===== config.mk =====
export PLATFORM = ihp-sg13g2
export DESIGN_NAME = sw_array_ctrl
export DESIGN_NICKNAME = d
export VERILOG_FILES = /design/src/rtl/sw_ctrl_pkg.sv /design/src/rtl/sw_hit_encoder.sv /design/src/rtl/sw_array_ctrl.sv
export SDC_FILE = /design/constraint.sdc
export NUM_CORES = 1
export LEC_CHECK = 0
export ABC_AREA = 1
export BUFFER_PORTS_ARGS = -buffer_cell sg13g2_buf_4
export CAP_MARGIN = 20
export CORE_ASPECT_RATIO = 1.75
export CORE_MARGIN = 20
export CORE_UTILIZATION = 50
export DETAILED_ROUTE_END_ITERATION = 16
export PLACE_DENSITY = 0.73
export SYNTH_ARGS = -nofsm -noshare
export SYNTH_HDL_FRONTEND = slang
export SYNTH_HIERARCHICAL = 1
export SYNTH_SLANG_ARGS = --single-unit

===== constraint.sdc =====
create_clock -name clk -period 9.4 [get_ports clk]
set_input_delay 1.88 -clock clk [delete_from_list [all_inputs] [get_ports clk]]
set_output_delay 1.88 -clock clk [all_outputs]
set_load 0.01 [all_outputs]

===== src/rtl/sw_ctrl_pkg.sv =====
// Shared definitions for the Smith-Waterman array sequencer.
//   state_e   : sequencer FSM states (IDLE, LOAD, RUN, DRAIN)
//   BASE_*    : 2-bit nucleotide encoding used on the query/reference streams
package sw_ctrl_pkg;

  typedef enum logic [1:0] {
    IDLE  = 2'd0,
    LOAD  = 2'd1,
    RUN   = 2'd2,
    DRAIN = 2'd3
  } state_e;

  localparam logic [1:0] BASE_A = 2'd0;
  localparam logic [1:0] BASE_C = 2'd1;
  localparam logic [1:0] BASE_G = 2'd2;
  localparam logic [1:0] BASE_T = 2'd3;

endpackage


===== src/rtl/sw_hit_encoder.sv =====
// Combinational hit encoder over the per-PE high-score flags.
//   vec_i   : per-PE flags, bit i from PE i
//   idx_o   : index of the lowest set bit (0 when no bit is set)
//   multi_o : more than one flag set
//   pop_o   : number of flags set
module sw_hit_encoder #(
  parameter int NUM_PE   = 64,
  parameter int PE_IDX_W = 6,
  parameter int CNT_W    = $clog2(NUM_PE + 1)
) (
  input  logic [NUM_PE-1:0]   vec_i,
  output logic [PE_IDX_W-1:0] idx_o,
  output logic                multi_o,
  output logic [CNT_W-1:0]    pop_o
);

  // Scanning from the top down lets the lowest set bit overwrite last.
  always_comb begin
    idx_o = '0;
    pop_o = '0;
    for (int i = NUM_PE - 1; i >= 0; i--) begin
      if (vec_i[i]) idx_o = PE_IDX_W'(i);
      pop_o = pop_o + CNT_W'(vec_i[i]);
    end
  end

  assign multi_o = (pop_o > CNT_W'(1));

endmodule


===== src/rtl/sw_array_ctrl.sv =====
// Sequencer for a linear Smith-Waterman systolic array (affine gap scoring).
// Loads the query through the S/store_S chain, streams the reference through
// the T/init chain with global stalls when a stream starves, drains the
// pipeline for NUM_PE cycles and turns per-PE high-score flags into hit
// reports (PE index, reference position).
//
// Ports: clk/rst (sync, active-high); start/cfg_threshold job control;
//   q_* query stream, r_* reference stream (host side);
//   arr_* registered drive to PE 0; high_score_vec flags from the array;
//   hit_* one-cycle hit reports; busy/done job status; dbg_state FSM state.
//
// Handshake: a base transfers on a cycle where valid and ready are both high;
// ready depends only on the FSM state, never on valid, and valid may be
// dropped at any time (the array is stalled for that cycle).
//
// Optional: define SW_ARRAY_CTRL_HIT_COUNT_EN to add output hit_count, a
// saturating sum of flagged PEs over all report cycles of the job.
module sw_array_ctrl
  import sw_ctrl_pkg::*;
#(
  parameter int NUM_PE     = 64,
  parameter int WIDTH      = 10,
  parameter int POS_W      = 32,
  parameter int PE_IDX_W   = 6,
  parameter int INIT_V_VAL = 0,
  parameter int INIT_E_VAL = 0
) (
  input  logic                clk,
  input  logic                rst,
  input  logic                start,
  input  logic [WIDTH-1:0]    cfg_threshold,
  input  logic [1:0]          q_data,
  input  logic                q_valid,
  output logic                q_ready,
  input  logic [1:0]          r_data,
  input  logic                r_valid,
  input  logic                r_last,
  output logic                r_ready,
  output logic                arr_stall,
  output logic [1:0]          arr_S_in,
  output logic                arr_store_S_in,
  output logic [1:0]          arr_T_in,
  output logic                arr_init_in,
  output logic [WIDTH-1:0]    arr_init_V,
  output logic [WIDTH-1:0]    arr_init_E,
  output logic [WIDTH-1:0]    arr_threshold,
  input  logic [NUM_PE-1:0]   high_score_vec,
  output logic                hit_valid,
  output logic [PE_IDX_W-1:0] hit_pe,
  output logic [POS_W-1:0]    hit_pos,
  output logic                hit_multi,
`ifdef SW_ARRAY_CTRL_HIT_COUNT_EN
  output logic [POS_W-1:0]    hit_count,
`endif
  output logic                busy,
  output logic                done,
  output state_e              dbg_state
);

  localparam int                 CNT_W    = $clog2(NUM_PE + 1);
  localparam logic [PE_IDX_W-1:0] LAST_IDX = PE_IDX_W'(NUM_PE - 1);

  state_e              state_q;
  logic [PE_IDX_W-1:0] load_cnt_q, drain_cnt_q;
  logic [POS_W-1:0]    ref_cnt_q, adv_cnt_q;
  logic                adv_q;
  logic                stall_q, store_q, init_q, done_q;
  logic [1:0]          s_q, t_q;
  logic [WIDTH-1:0]    thr_q;
  logic                hit_valid_q, hit_multi_q;
  logic [PE_IDX_W-1:0] hit_pe_q;
  logic [POS_W-1:0]    hit_pos_q;

  logic [PE_IDX_W-1:0] enc_idx;
  logic                enc_multi;
  logic [CNT_W-1:0]    enc_pop;
  logic                adv, report;

  sw_hit_encoder #(
    .NUM_PE  (NUM_PE),
    .PE_IDX_W(PE_IDX_W),
    .CNT_W   (CNT_W)
  ) u_enc (
    .vec_i  (high_score_vec),
    .idx_o  (enc_idx),
    .multi_o(enc_multi),
    .pop_o  (enc_pop)
  );

  // adv marks a cycle whose decision lets the array step (its registered
  // arr_stall will be 0 in RUN/DRAIN). Flags appear the cycle after such a
  // step, so only adv_q cycles may report; frozen cycles cannot re-report.
  assign adv    = (state_q == RUN && r_valid) || (state_q == DRAIN);
  assign report = adv_q && (enc_pop != '0);

  always_ff @(posedge clk) begin
    if (rst) begin
      state_q     <= IDLE;
      load_cnt_q  <= '0;
      drain_cnt_q <= '0;
      ref_cnt_q   <= '0;
      adv_cnt_q   <= '0;
      adv_q       <= 1'b0;
      stall_q     <= 1'b0;
      store_q     <= 1'b0;
      init_q      <= 1'b0;
      s_q         <= '0;
      t_q         <= '0;
      thr_q       <= '0;
      done_q      <= 1'b0;
      hit_valid_q <= 1'b0;
      hit_pe_q    <= '0;
      hit_pos_q   <= '0;
      hit_multi_q <= 1'b0;
    end else begin
      done_q      <= 1'b0;
      adv_q       <= adv;
      hit_valid_q <= report;
      if (adv) adv_cnt_q <= adv_cnt_q + POS_W'(1);
      if (report) begin
        hit_pe_q    <= enc_idx;
        // The flagging PE saw the base that entered (hit_pe) steps earlier.
        hit_pos_q   <= adv_cnt_q - POS_W'(1) - POS_W'(enc_idx);
        hit_multi_q <= enc_multi;
      end
      case (state_q)
        IDLE: begin
          stall_q <= 1'b0;
          store_q <= 1'b0;
          init_q  <= 1'b0;
          if (start) begin
            thr_q      <= cfg_threshold;
            load_cnt_q <= '0;
            state_q    <= LOAD;
          end
        end
        LOAD: begin
          if (q_valid) begin
            s_q        <= q_data;
            store_q    <= 1'b1;
            stall_q    <= 1'b0;
            load_cnt_q <= load_cnt_q + PE_IDX_W'(1);
            if (load_cnt_q == LAST_IDX) begin
              state_q   <= RUN;
              adv_cnt_q <= '0;
              ref_cnt_q <= '0;
            end
          end else begin
            stall_q <= 1'b1;
            store_q <= 1'b0;
          end
        end
        RUN: begin
          store_q <= 1'b0;
          if (r_valid) begin
            t_q       <= r_data;
            init_q    <= 1'b1;
            stall_q   <= 1'b0;
            ref_cnt_q <= ref_cnt_q + POS_W'(1);
            if (r_last) begin
              state_q     <= DRAIN;
              drain_cnt_q <= '0;
            end
          end else begin
            stall_q <= 1'b1;
            init_q  <= 1'b0;
          end
        end
        DRAIN: begin
          t_q         <= '0;
          init_q      <= 1'b0;
          stall_q     <= 1'b0;
          drain_cnt_q <= drain_cnt_q + PE_IDX_W'(1);
          if (drain_cnt_q == LAST_IDX) begin
            state_q <= IDLE;
            done_q  <= 1'b1;
          end
        end
        default: state_q <= IDLE;
      endcase
    end
  end

`ifdef SW_ARRAY_CTRL_HIT_COUNT_EN
  logic [POS_W-1:0] hit_count_q;
  logic [POS_W:0]   hc_sum;

  assign hc_sum = {1'b0, hit_count_q} + (POS_W + 1)'(enc_pop);

  // A start in IDLE clears the count even if a late report lands that cycle.
  always_ff @(posedge clk) begin
    if (rst) begin
      hit_count_q <= '0;
    end else if (state_q == IDLE && start) begin
      hit_count_q <= '0;
    end else if (report) begin
      hit_count_q <= hc_sum[POS_W] ? '1 : hc_sum[POS_W-1:0];
    end
  end

  assign hit_count = hit_count_q;
`endif

  assign q_ready        = (state_q == LOAD);
  assign r_ready        = (state_q == RUN);
  assign busy           = (state_q != IDLE);
  assign done           = done_q;
  assign dbg_state      = state_q;
  assign arr_stall      = stall_q;
  assign arr_S_in       = s_q;
  assign arr_store_S_in = store_q;
  assign arr_T_in       = t_q;
  assign arr_init_in    = init_q;
  assign arr_init_V     = WIDTH'(INIT_V_VAL);
  assign arr_init_E     = WIDTH'(INIT_E_VAL);
  assign arr_threshold  = thr_q;
  assign hit_valid      = hit_valid_q;
  assign hit_pe         = hit_pe_q;
  assign hit_pos        = hit_pos_q;
  assign hit_multi      = hit_multi_q;

endmodule

-- After elaboration in Yosys (flattened, before gate mapping)
Index checks and enable logic that the tools add are counted.
W data, S select, Z words.
- bits in registers: 105
- input port bits: 84
- output and inout bits: 83
- word-level logic and storage cells: 207
- add/subtract/negate cells: 68
- magnitude comparators: 1
- equality and inequality tests: 11
- multiplexer cells: 91
- bitwise gates (word level): 1
- reduce and logical (&&, ||, !) cells: 19
- operators with widths (operator ; number):
    $add A7 B1 Y7 ; 62
    $mux W6 ; 68
    $mux W32 ; 4
    $add A32 B1 Y32 const B ; 1
    $sub A32 B1 Y32 const B ; 1
    $sub A32 B6 Y32 ; 1
    $pmux W6 S2 ; 2
    $mux W2 ; 7
    $add A6 B1 Y6 const B ; 2
    $eq A6 B6 Y1 const B ; 2
    $reduce_bool A2 Y1 ; 5
    $ne A2 B2 Y1 const B ; 4
    $pmux W2 S4 ; 1
    $gt A7 B1 Y1 const B ; 1
    $reduce_bool A7 Y1 ; 1
    $reduce_and A2 Y1 ; 3
    $reduce_and A3 Y1 ; 2
    $reduce_and A6 Y1 ; 1
    $reduce_or A2 Y1 ; 3
    $mux W1 ; 5
    $eq A2 B2 Y1 const B ; 2
    $ne A2 B1 Y1 const B ; 2
    $pmux W1 S2 ; 2
    $pmux W2 S2 ; 1
    other kinds (7) ; 8

-- Longest topological paths before layout
Gate-level depths: netlist (run 1).
- depth after elaboration: 65
- gate-level depth with buffers: 63
- mapped depth without buffers: 63

-- Modules after synthesis
The synthesis (run 1) kept the hierarchy.
- by module, submodules not included (module ; times used ; cells an instance ; area an instance (um^2) ; seq. area each (um^2)):
    sw_array_ctrl ; 1 ; 618 ; 9392.1 ; 5143.8
    sw_hit_encoder ; 1 ; 663 ; 5581.1 ; 0.0

-- Worst setup path after synthesis (run 1)
No wires, ideal clock.
- kind: input port to flip-flop
- from: input port high_score_vec[63]
- to: register hit_pos_q[29], in the netlist hit_pos[29]
- library setup time: 123 ps
- arrival: 5456 ps
- data required time: 9277 ps
- slack: 3822 ps
- stages on the path: 63
- buffers on the path: 0
- cell sequence: inv_1 > o21ai_1 > a21oi_1 > o21ai_1 > nand2_1 > nand2_1 > nand2_1 > nand2_1 > nand2_1 > nand2_1 > nand2_1 > nand2_1 > nand2_1 > nand2_1 > nand2_1 > nand2_1 > nand2_1 > nand2b_1 > [27 not listed] > a21oi_1 > nor2_1 > nor2_1 > a21oi_1 > nand2_1 > nand2_1 > o21ai_1 > nand2_1 > inv_1 > nand3_1 > nor3_2 > nand3_1 > nand2b_1 > nor3_2 > nand2_1 > nor2b_1 > nand2b_1 > a21oi_1
- longest elaborated chain between the ends: 65
- elaborated cells on any way between the ends: 130
- those cells by class: add/sub: 64; mux: 64; reduce/logical: 2
- ends and longest elaborated chain (item ; RTL line ; text):
    from (decl) ; sw_array_ctrl.sv:47 ; input logic [NUM_PE-1:0] high_score_vec,
    $mux W6 (64 in series) ; sw_hit_encoder.sv:22 ; if (vec_i[i]) idx_o = PE_IDX_W'(i);
    net enc_idx[0] ; sw_array_ctrl.sv:74 ; logic [PE_IDX_W-1:0] enc_idx;
    $sub A32 B6 Y32 ; sw_array_ctrl.sv:123 ; hit_pos_q <= adv_cnt_q - POS_W'(1) - POS_W'(enc_idx);
    to (signal assigned) ; sw_array_ctrl.sv:123 ;
    to (decl) ; sw_array_ctrl.sv:72 ; logic [POS_W-1:0] hit_pos_q;
The timed path passes the listed nets, and every way through them passes these cells.
A chain may end at the register's enable or synchronous reset.

-- Worst setup path after layout (run 1)
- from: input port high_score_vec[60]
- to: register hit_pos_q[29], in the netlist hit_pos[29]
- elaborated cells on any way between the ends: 125
- those cells by class: add/sub: 62; mux: 61; reduce/logical: 2
- RTL lines (item ; RTL line):
    $mux W6 (61 in series) ; sw_hit_encoder.sv:22
    net enc_idx[1] ; sw_array_ctrl.sv:74
    $sub A32 B6 Y32 ; sw_array_ctrl.sv:123
The timed path passes the listed nets, and every way through them passes these cells.

==> flow_summary.ini, run 1 <==
[place]
io_buffer_count = 146
routabilityCongestion = 0.576
dpl.hpwl_um = 29500
dp_slack_ns = 2.87
placed_area_sq_um = 17900

[sta]
fin_ws_ns = 3.17
maxSlewViolCount = 0
setup_viol = 0
drv_fanout = 0
worst_slew_pin_slew_ns = 0.411
grt_setup_unrepaired = false
fin_tns_setup_ns = 0
slew_headroom_pct = 83.6
fmax_mhz = 160
layout_min_cycle_time_ns = 6.23
finalCritPeriodShare_pct = 66.3
finalHoldViolCount = 0
finClkSkew_ns = 0.00378

[floorplanning]
die_w_um = 171
die_h_um = 269
initial_core_util_pct = 51.4
ioPinCount = 167
rows = 59
tapCellCount = 0
core-area_sq_um = 29100
dieArea_sq_um = 45900

[pwr]
p_int_mw = 1.37
pwr-share-comb_pct = 49.1
vdd_drop_max_mv = 5.77
p_per_area_nw_per_um2 = 114
p_leak_nw = 739
clock_power_share_pct = 18.3
seq_power_share_pct = 32.6
p_sw_mw = 0.771
p_sw_share_pct = 36.0

[layout]
mostFrequentLayoutCells = nand2_1 (261), inv_1 (210), buf_4 (146)
syn_to_final_growth_pct = 24.8
antenna_cells = 0
layout-drive-gt1-share_pct = 15.0
nets = 1647
final_common_cell = nand2_1
design_area_sq_um = 18700

[grt]
grt_pass1_vias = 8105
grt_pass1_wl_um = 52300
grt_overflow = 0
grt_use_total_pct = 9.99
grt_antenna_before_repair = 0
grt_start_max_net_pins = 9

[synthesis]
syn_inst = 1281
yosysSeqAreaShare_pct = 34.4
synth_area_sq_um = 15000
ys_ff_latch = 105
syn_avg_cell_area_sq_um = 11.7
yosys_warnings = 4
synth_ff_type = dfrbpq_1
synth.distinct_cells = 32

[setup_path]
cp_max_fo = 5
cp.arrival_ns = 6.40
endpoint_kind = flop
cpMaxStageDelayCell = nand2_1
cp.required_ns = 9.57
cpPeakStageDelay_ns = 0.20
path_buf_inv = 3
cp_common_cell = nand3_1
cpLargestDelayFamily = simple AND/OR/NAND/NOR gates
critical_path_class = in2reg
start_kind = input port

[routing]
drc_errors = 0
routed_wl_um = 34000
dr.pass1.iters = 5
drt-initial-drc-count = 462
wl_per_cell_um = 21.7
vias = 8511
vias_per_cell = 5.43
ant_nets = 0

[clock_tree]
clkTransAtPathRegs_ns = 0.03
hold_buffers = 0
clock-root-buffer = buf_8
numCtsBuffers = 25
cts_max_level = 4
clk_path_buf_depth = 3
worstSkewPairLatency_ns = 0.29
cts_tree = done
post-cts-setup-buffer-count = 0
cts-resized-gates = 0
clock_sinks = 105

[outcome]
outcome = complete, no violations

[run]
drv_cap = 0

[worst_hold_path]
hold_class = reg2reg
-- cells by family (layout without fill, tap and decap cells) --
family,count (synthesis),count (layout),share of synthesized area (%)
simple gates,643,643,35.4
buf+inv,258,422,10.1
compound gates,192,192,12.2
flops,105,105,34.4
xor+xnor,81,81,7.85
other cells,2,125,0.0969
-- cell usage after synthesis, types with 12 or more instances --
cell type	instances	area share (%)
inv_1	203	7.4
a21oi_1	99	6.0
nand3_1	86	5.2
dfrbpq_1	105	34
xnor2_1	66	6.4
a22oi_1	28	2.0
nor3_1	35	2.1
nand2b_1	16	0.97
o21ai_1	57	3.5
buf_1	42	2.0
inv_2	12	0.58
nor2b_1	25	1.5
xor2_1	15	1.5
nand2_2	27	2.0
nand2_1	261	13
nor2_1	144	7.0
-- power groups by stage --
stage	registers, mW	logic (mW)	clock network (mW)
global placement	0.703	1.03	0
floorplan	0.708	0.779	0
detailed placement	0.704	1.05	0
CTS	0.698	1.05	0.397
finish	0.698	1.05	0.391
global route	0.702	1.18	0.413
-- state kept, by name, indices dropped and copies added, names as in the netlist --
name            cells
adv_cnt_q          32
hit_pos            32
arr_threshold      10
drain_cnt_q         6
hit_pe              6
load_cnt_q          6
arr_S_in            2
arr_T_in            2
dbg_state           2
adv_q               1
arr_init_in         1
arr_stall           1
arr_store_S_in      1
done                1
hit_multi           1
hit_valid           1
-- per-layer routing --
metal / vias to the layer above / share of wire [%] / wire length (um) / GRT usage, %
Metal1: 4575 / - / - / -
Metal2: 3659 / 55 / 18800 / 27.4
Metal3: 277 / 37 / 12600 / 13.0
Metal4: 0 / 7.7 / 2630 / 1.21
Metal5: - / 0 / 0 / 0
-- through the flow --
step / util, % / std cells / hold WS, ns / power [mW]
finish: 64.2 / 1568 / 0.291 / 2.14
global route: 64.2 / 1568 / 0.311 / 2.30
CTS: 64.2 / 1568 / 0.293 / 2.15
detailed placement: 61.4 / 1536 / 0.283 / 1.75
global placement: 61.4 / 1536 / 0.279 / 1.73
floorplan: - / 1404 / 0.270 / 1.49
-- worst min-delay path, stage by stage (launching register included) --
cell and delay, ns:
dfrbpq_1 0.17, a21oi_1 0.04, nor3_1 0.04
-- layout make-up --
type                       count  area, sq um
clock inverter                 7         38.1
inverter                     216         1200
fill                        1627        10400
timing repair buffer         174         2320
multi-input combinational    916         8310
clock buffer                  25          764
tie                          125          907
sequential                   105         5140
-- path summary, 6_finish.rpt --
kind / start / endpoint / slack (ns) / cells past startpoint
setup / recovery: high_score_vec[60] / hit_pos[29] / 3.17 / 52
hold / removal: drain_cnt_q[2] / drain_cnt_q[2] / 0.29 / 2
setup reg to reg: dbg_state[0] / adv_cnt_q[29] / 6.37 / 15
hold reg to reg: drain_cnt_q[2] / drain_cnt_q[2] / 0.29 / 2
(Power assumes the default switching activity.)
==> run 2: changes to the inputs <==
==> constraint.sdc (replaced) <==
create_clock -name clk -period 5.8 [get_ports clk]
set_input_delay 1.16 -clock clk [delete_from_list [all_inputs] [get_ports clk]]
set_output_delay 1.16 -clock clk [all_outputs]
set_load 0.01 [all_outputs]
==> run 2 against run 1 <==
Net effect: cell count increased by 0.57%; total power increased by 64%; first-iteration DRC count increased by 14%; worst hold slack got worse by 0.0021 ns; critical path type unchanged; critical endpoint is now hit_pos[7]; largest cell class unchanged; largest power group unchanged.
==> flow_summary.ini, run 2 (synthesis results as in run 1) <==
[outcome]
outcome = complete, no violations

[layout]
fill_cells = 1693
layout-drive-gt1-share_pct = 15.1
syn_to_final_growth_pct = 25.3
design_area_sq_um = 18800
mostFrequentLayoutCells = nand2_1 (260), inv_1 (210), buf_4 (146)
final_common_cell = nand2_1
nets = 1656
antenna_cells = 0

[setup_path]
cp_common_cell = nand2_1
critical_path_class = in2reg
endpoint_kind = flop
cpMaxStageDelayCell = buf_1
cp.arrival_ns = 5.35
start_kind = input port
cp-startpoint = high_score_vec[31]
cp_max_fo = 8
cp.required_ns = 5.95
reg2reg_from = dbg_state[0]
cpPeakStageDelay_ns = 0.20

[routing]
drt-initial-drc-count = 527
drc_errors = 0
wl_per_cell_um = 21.9
routed_wl_um = 34500
ant_nets = 0
vias_per_cell = 5.39
vias = 8493
dr.pass1.iters = 5

[pwr]
p_total_mw = 3.50
vdd_drop_max_mv = 5.42
p_leak_nw = 721
p_per_area_nw_per_um2 = 186

[clock_tree]
cts_tree = done
worstSkewPairLatency_ns = 0.29
clk_path_buf_depth = 3
clkTransAtPathRegs_ns = 0.03
clock_sinks = 105
clock-root-buffer = buf_8
cts_max_level = 4
numCtsBuffers = 25

[grt]
grt_pass1_wl_um = 52400
grt_use_total_pct = 10.0
grt_pass1_vias = 7942
grt_antenna_before_repair = 0
gr-usage-metal2_pct = 28.0
metal3_usage_pct = 12.9
top_usage_layer = Metal2
grt_start_max_net_pins = 9
grtUsagemetal4_pct = 1.05
grt_overflow = 0

[sta]
fin_tns_setup_ns = 0
hold_ws_ns = 0.289
layout_min_cycle_time_ns = 5.20
drv_fanout = 0
setup_viol = 0
finClkSkew_ns = 0.00359
worst_slew_pin_slew_ns = 0.402
maxSlewViolCount = 0
fmax_mhz = 192
finalHoldViolCount = 0
grt_setup_unrepaired = false
slew_headroom_pct = 84.0
finalCritPeriodShare_pct = 89.6

[floorplanning]
ioPinCount = 167
rows = 59
die_h_um = 269
dieArea_sq_um = 45900
initial_core_util_pct = 51.4
die_w_um = 171
core-area_sq_um = 29100
tapCellCount = 0

[worst_hold_path]
hold_class = reg2reg
hold_start = drain_cnt_q[1]

[place]
dpl.hpwl_um = 29700
io_buffer_count = 146
routabilityCongestion = 0.572
placed_area_sq_um = 17900

[run]
drv_cap = 0
[run 2: cell count changes in the layout (fill, tap and decap cells not counted), sizes merged]
cell,previous run,this run
buf,199,208
[run 2: through the flow]
step                cells  util (%)  setup slack [ns]
finish               1577      64.5             0.602
floorplan            1404         -             0.942
global route         1577      64.5           0.00969
detailed placement   1539      61.5             0.244
CTS                  1571      64.3             0.543
global placement     1539      61.5             0.333
[run 2: worst max-delay path, delay by kind of cell]
family                    cells  cell delay (ns)
and+or+nand+nor              34             2.73
buffers and inverters         5             0.65
AOI/OAI and AO/OA             4             0.45
xor gates and xnor gates      2             0.34
[run 2: repair_timing]
| item | CTS | global route |
|---|---|---|
| hold buffers | 0 | 0 |
| gates resized for setup | 0 | 3 |
| endpoints found under the setup margin | 0 | 5 |
| setup buffers | 0 | 6 |
[run 2: area by class of cell]
| class | instances | area, sq um | area share [%] |
|---|---|---|---|
| clock buffer | 25 | 764 | 4.07 |
| clock inverter | 7 | 38.1 | 0.203 |
| inverter | 216 | 1200 | 6.41 |
| multi-input combinational | 916 | 8320 | 44.3 |
| sequential | 105 | 5140 | 27.4 |
| tie | 125 | 907 | 4.83 |
| timing repair buffer | 183 | 2390 | 12.7 |
[run 2: final timing paths]
check	end	slack (ns)	cells past startpoint
min	drain_cnt_q[1]	0.29	2
max reg2reg	adv_cnt_q[28]	2.74	16
min reg2reg	drain_cnt_q[1]	0.29	2
max	hit_pos[7]	0.60	45
[run 2: report_power, final]
part | switching (mW) | internal (mW)
Combinational | 1.02 | 0.706
Clock | 0.217 | 0.418
Sequential | 0.0359 | 1.10
Total | 1.28 | 2.22
[run 2: routing by layer]
metal | share of wire, % | wire length, um
Metal2 | 57 | 19600
Metal4 | 6.0 | 2090
Metal3 | 37 | 12800
Metal5 | 0 | 0
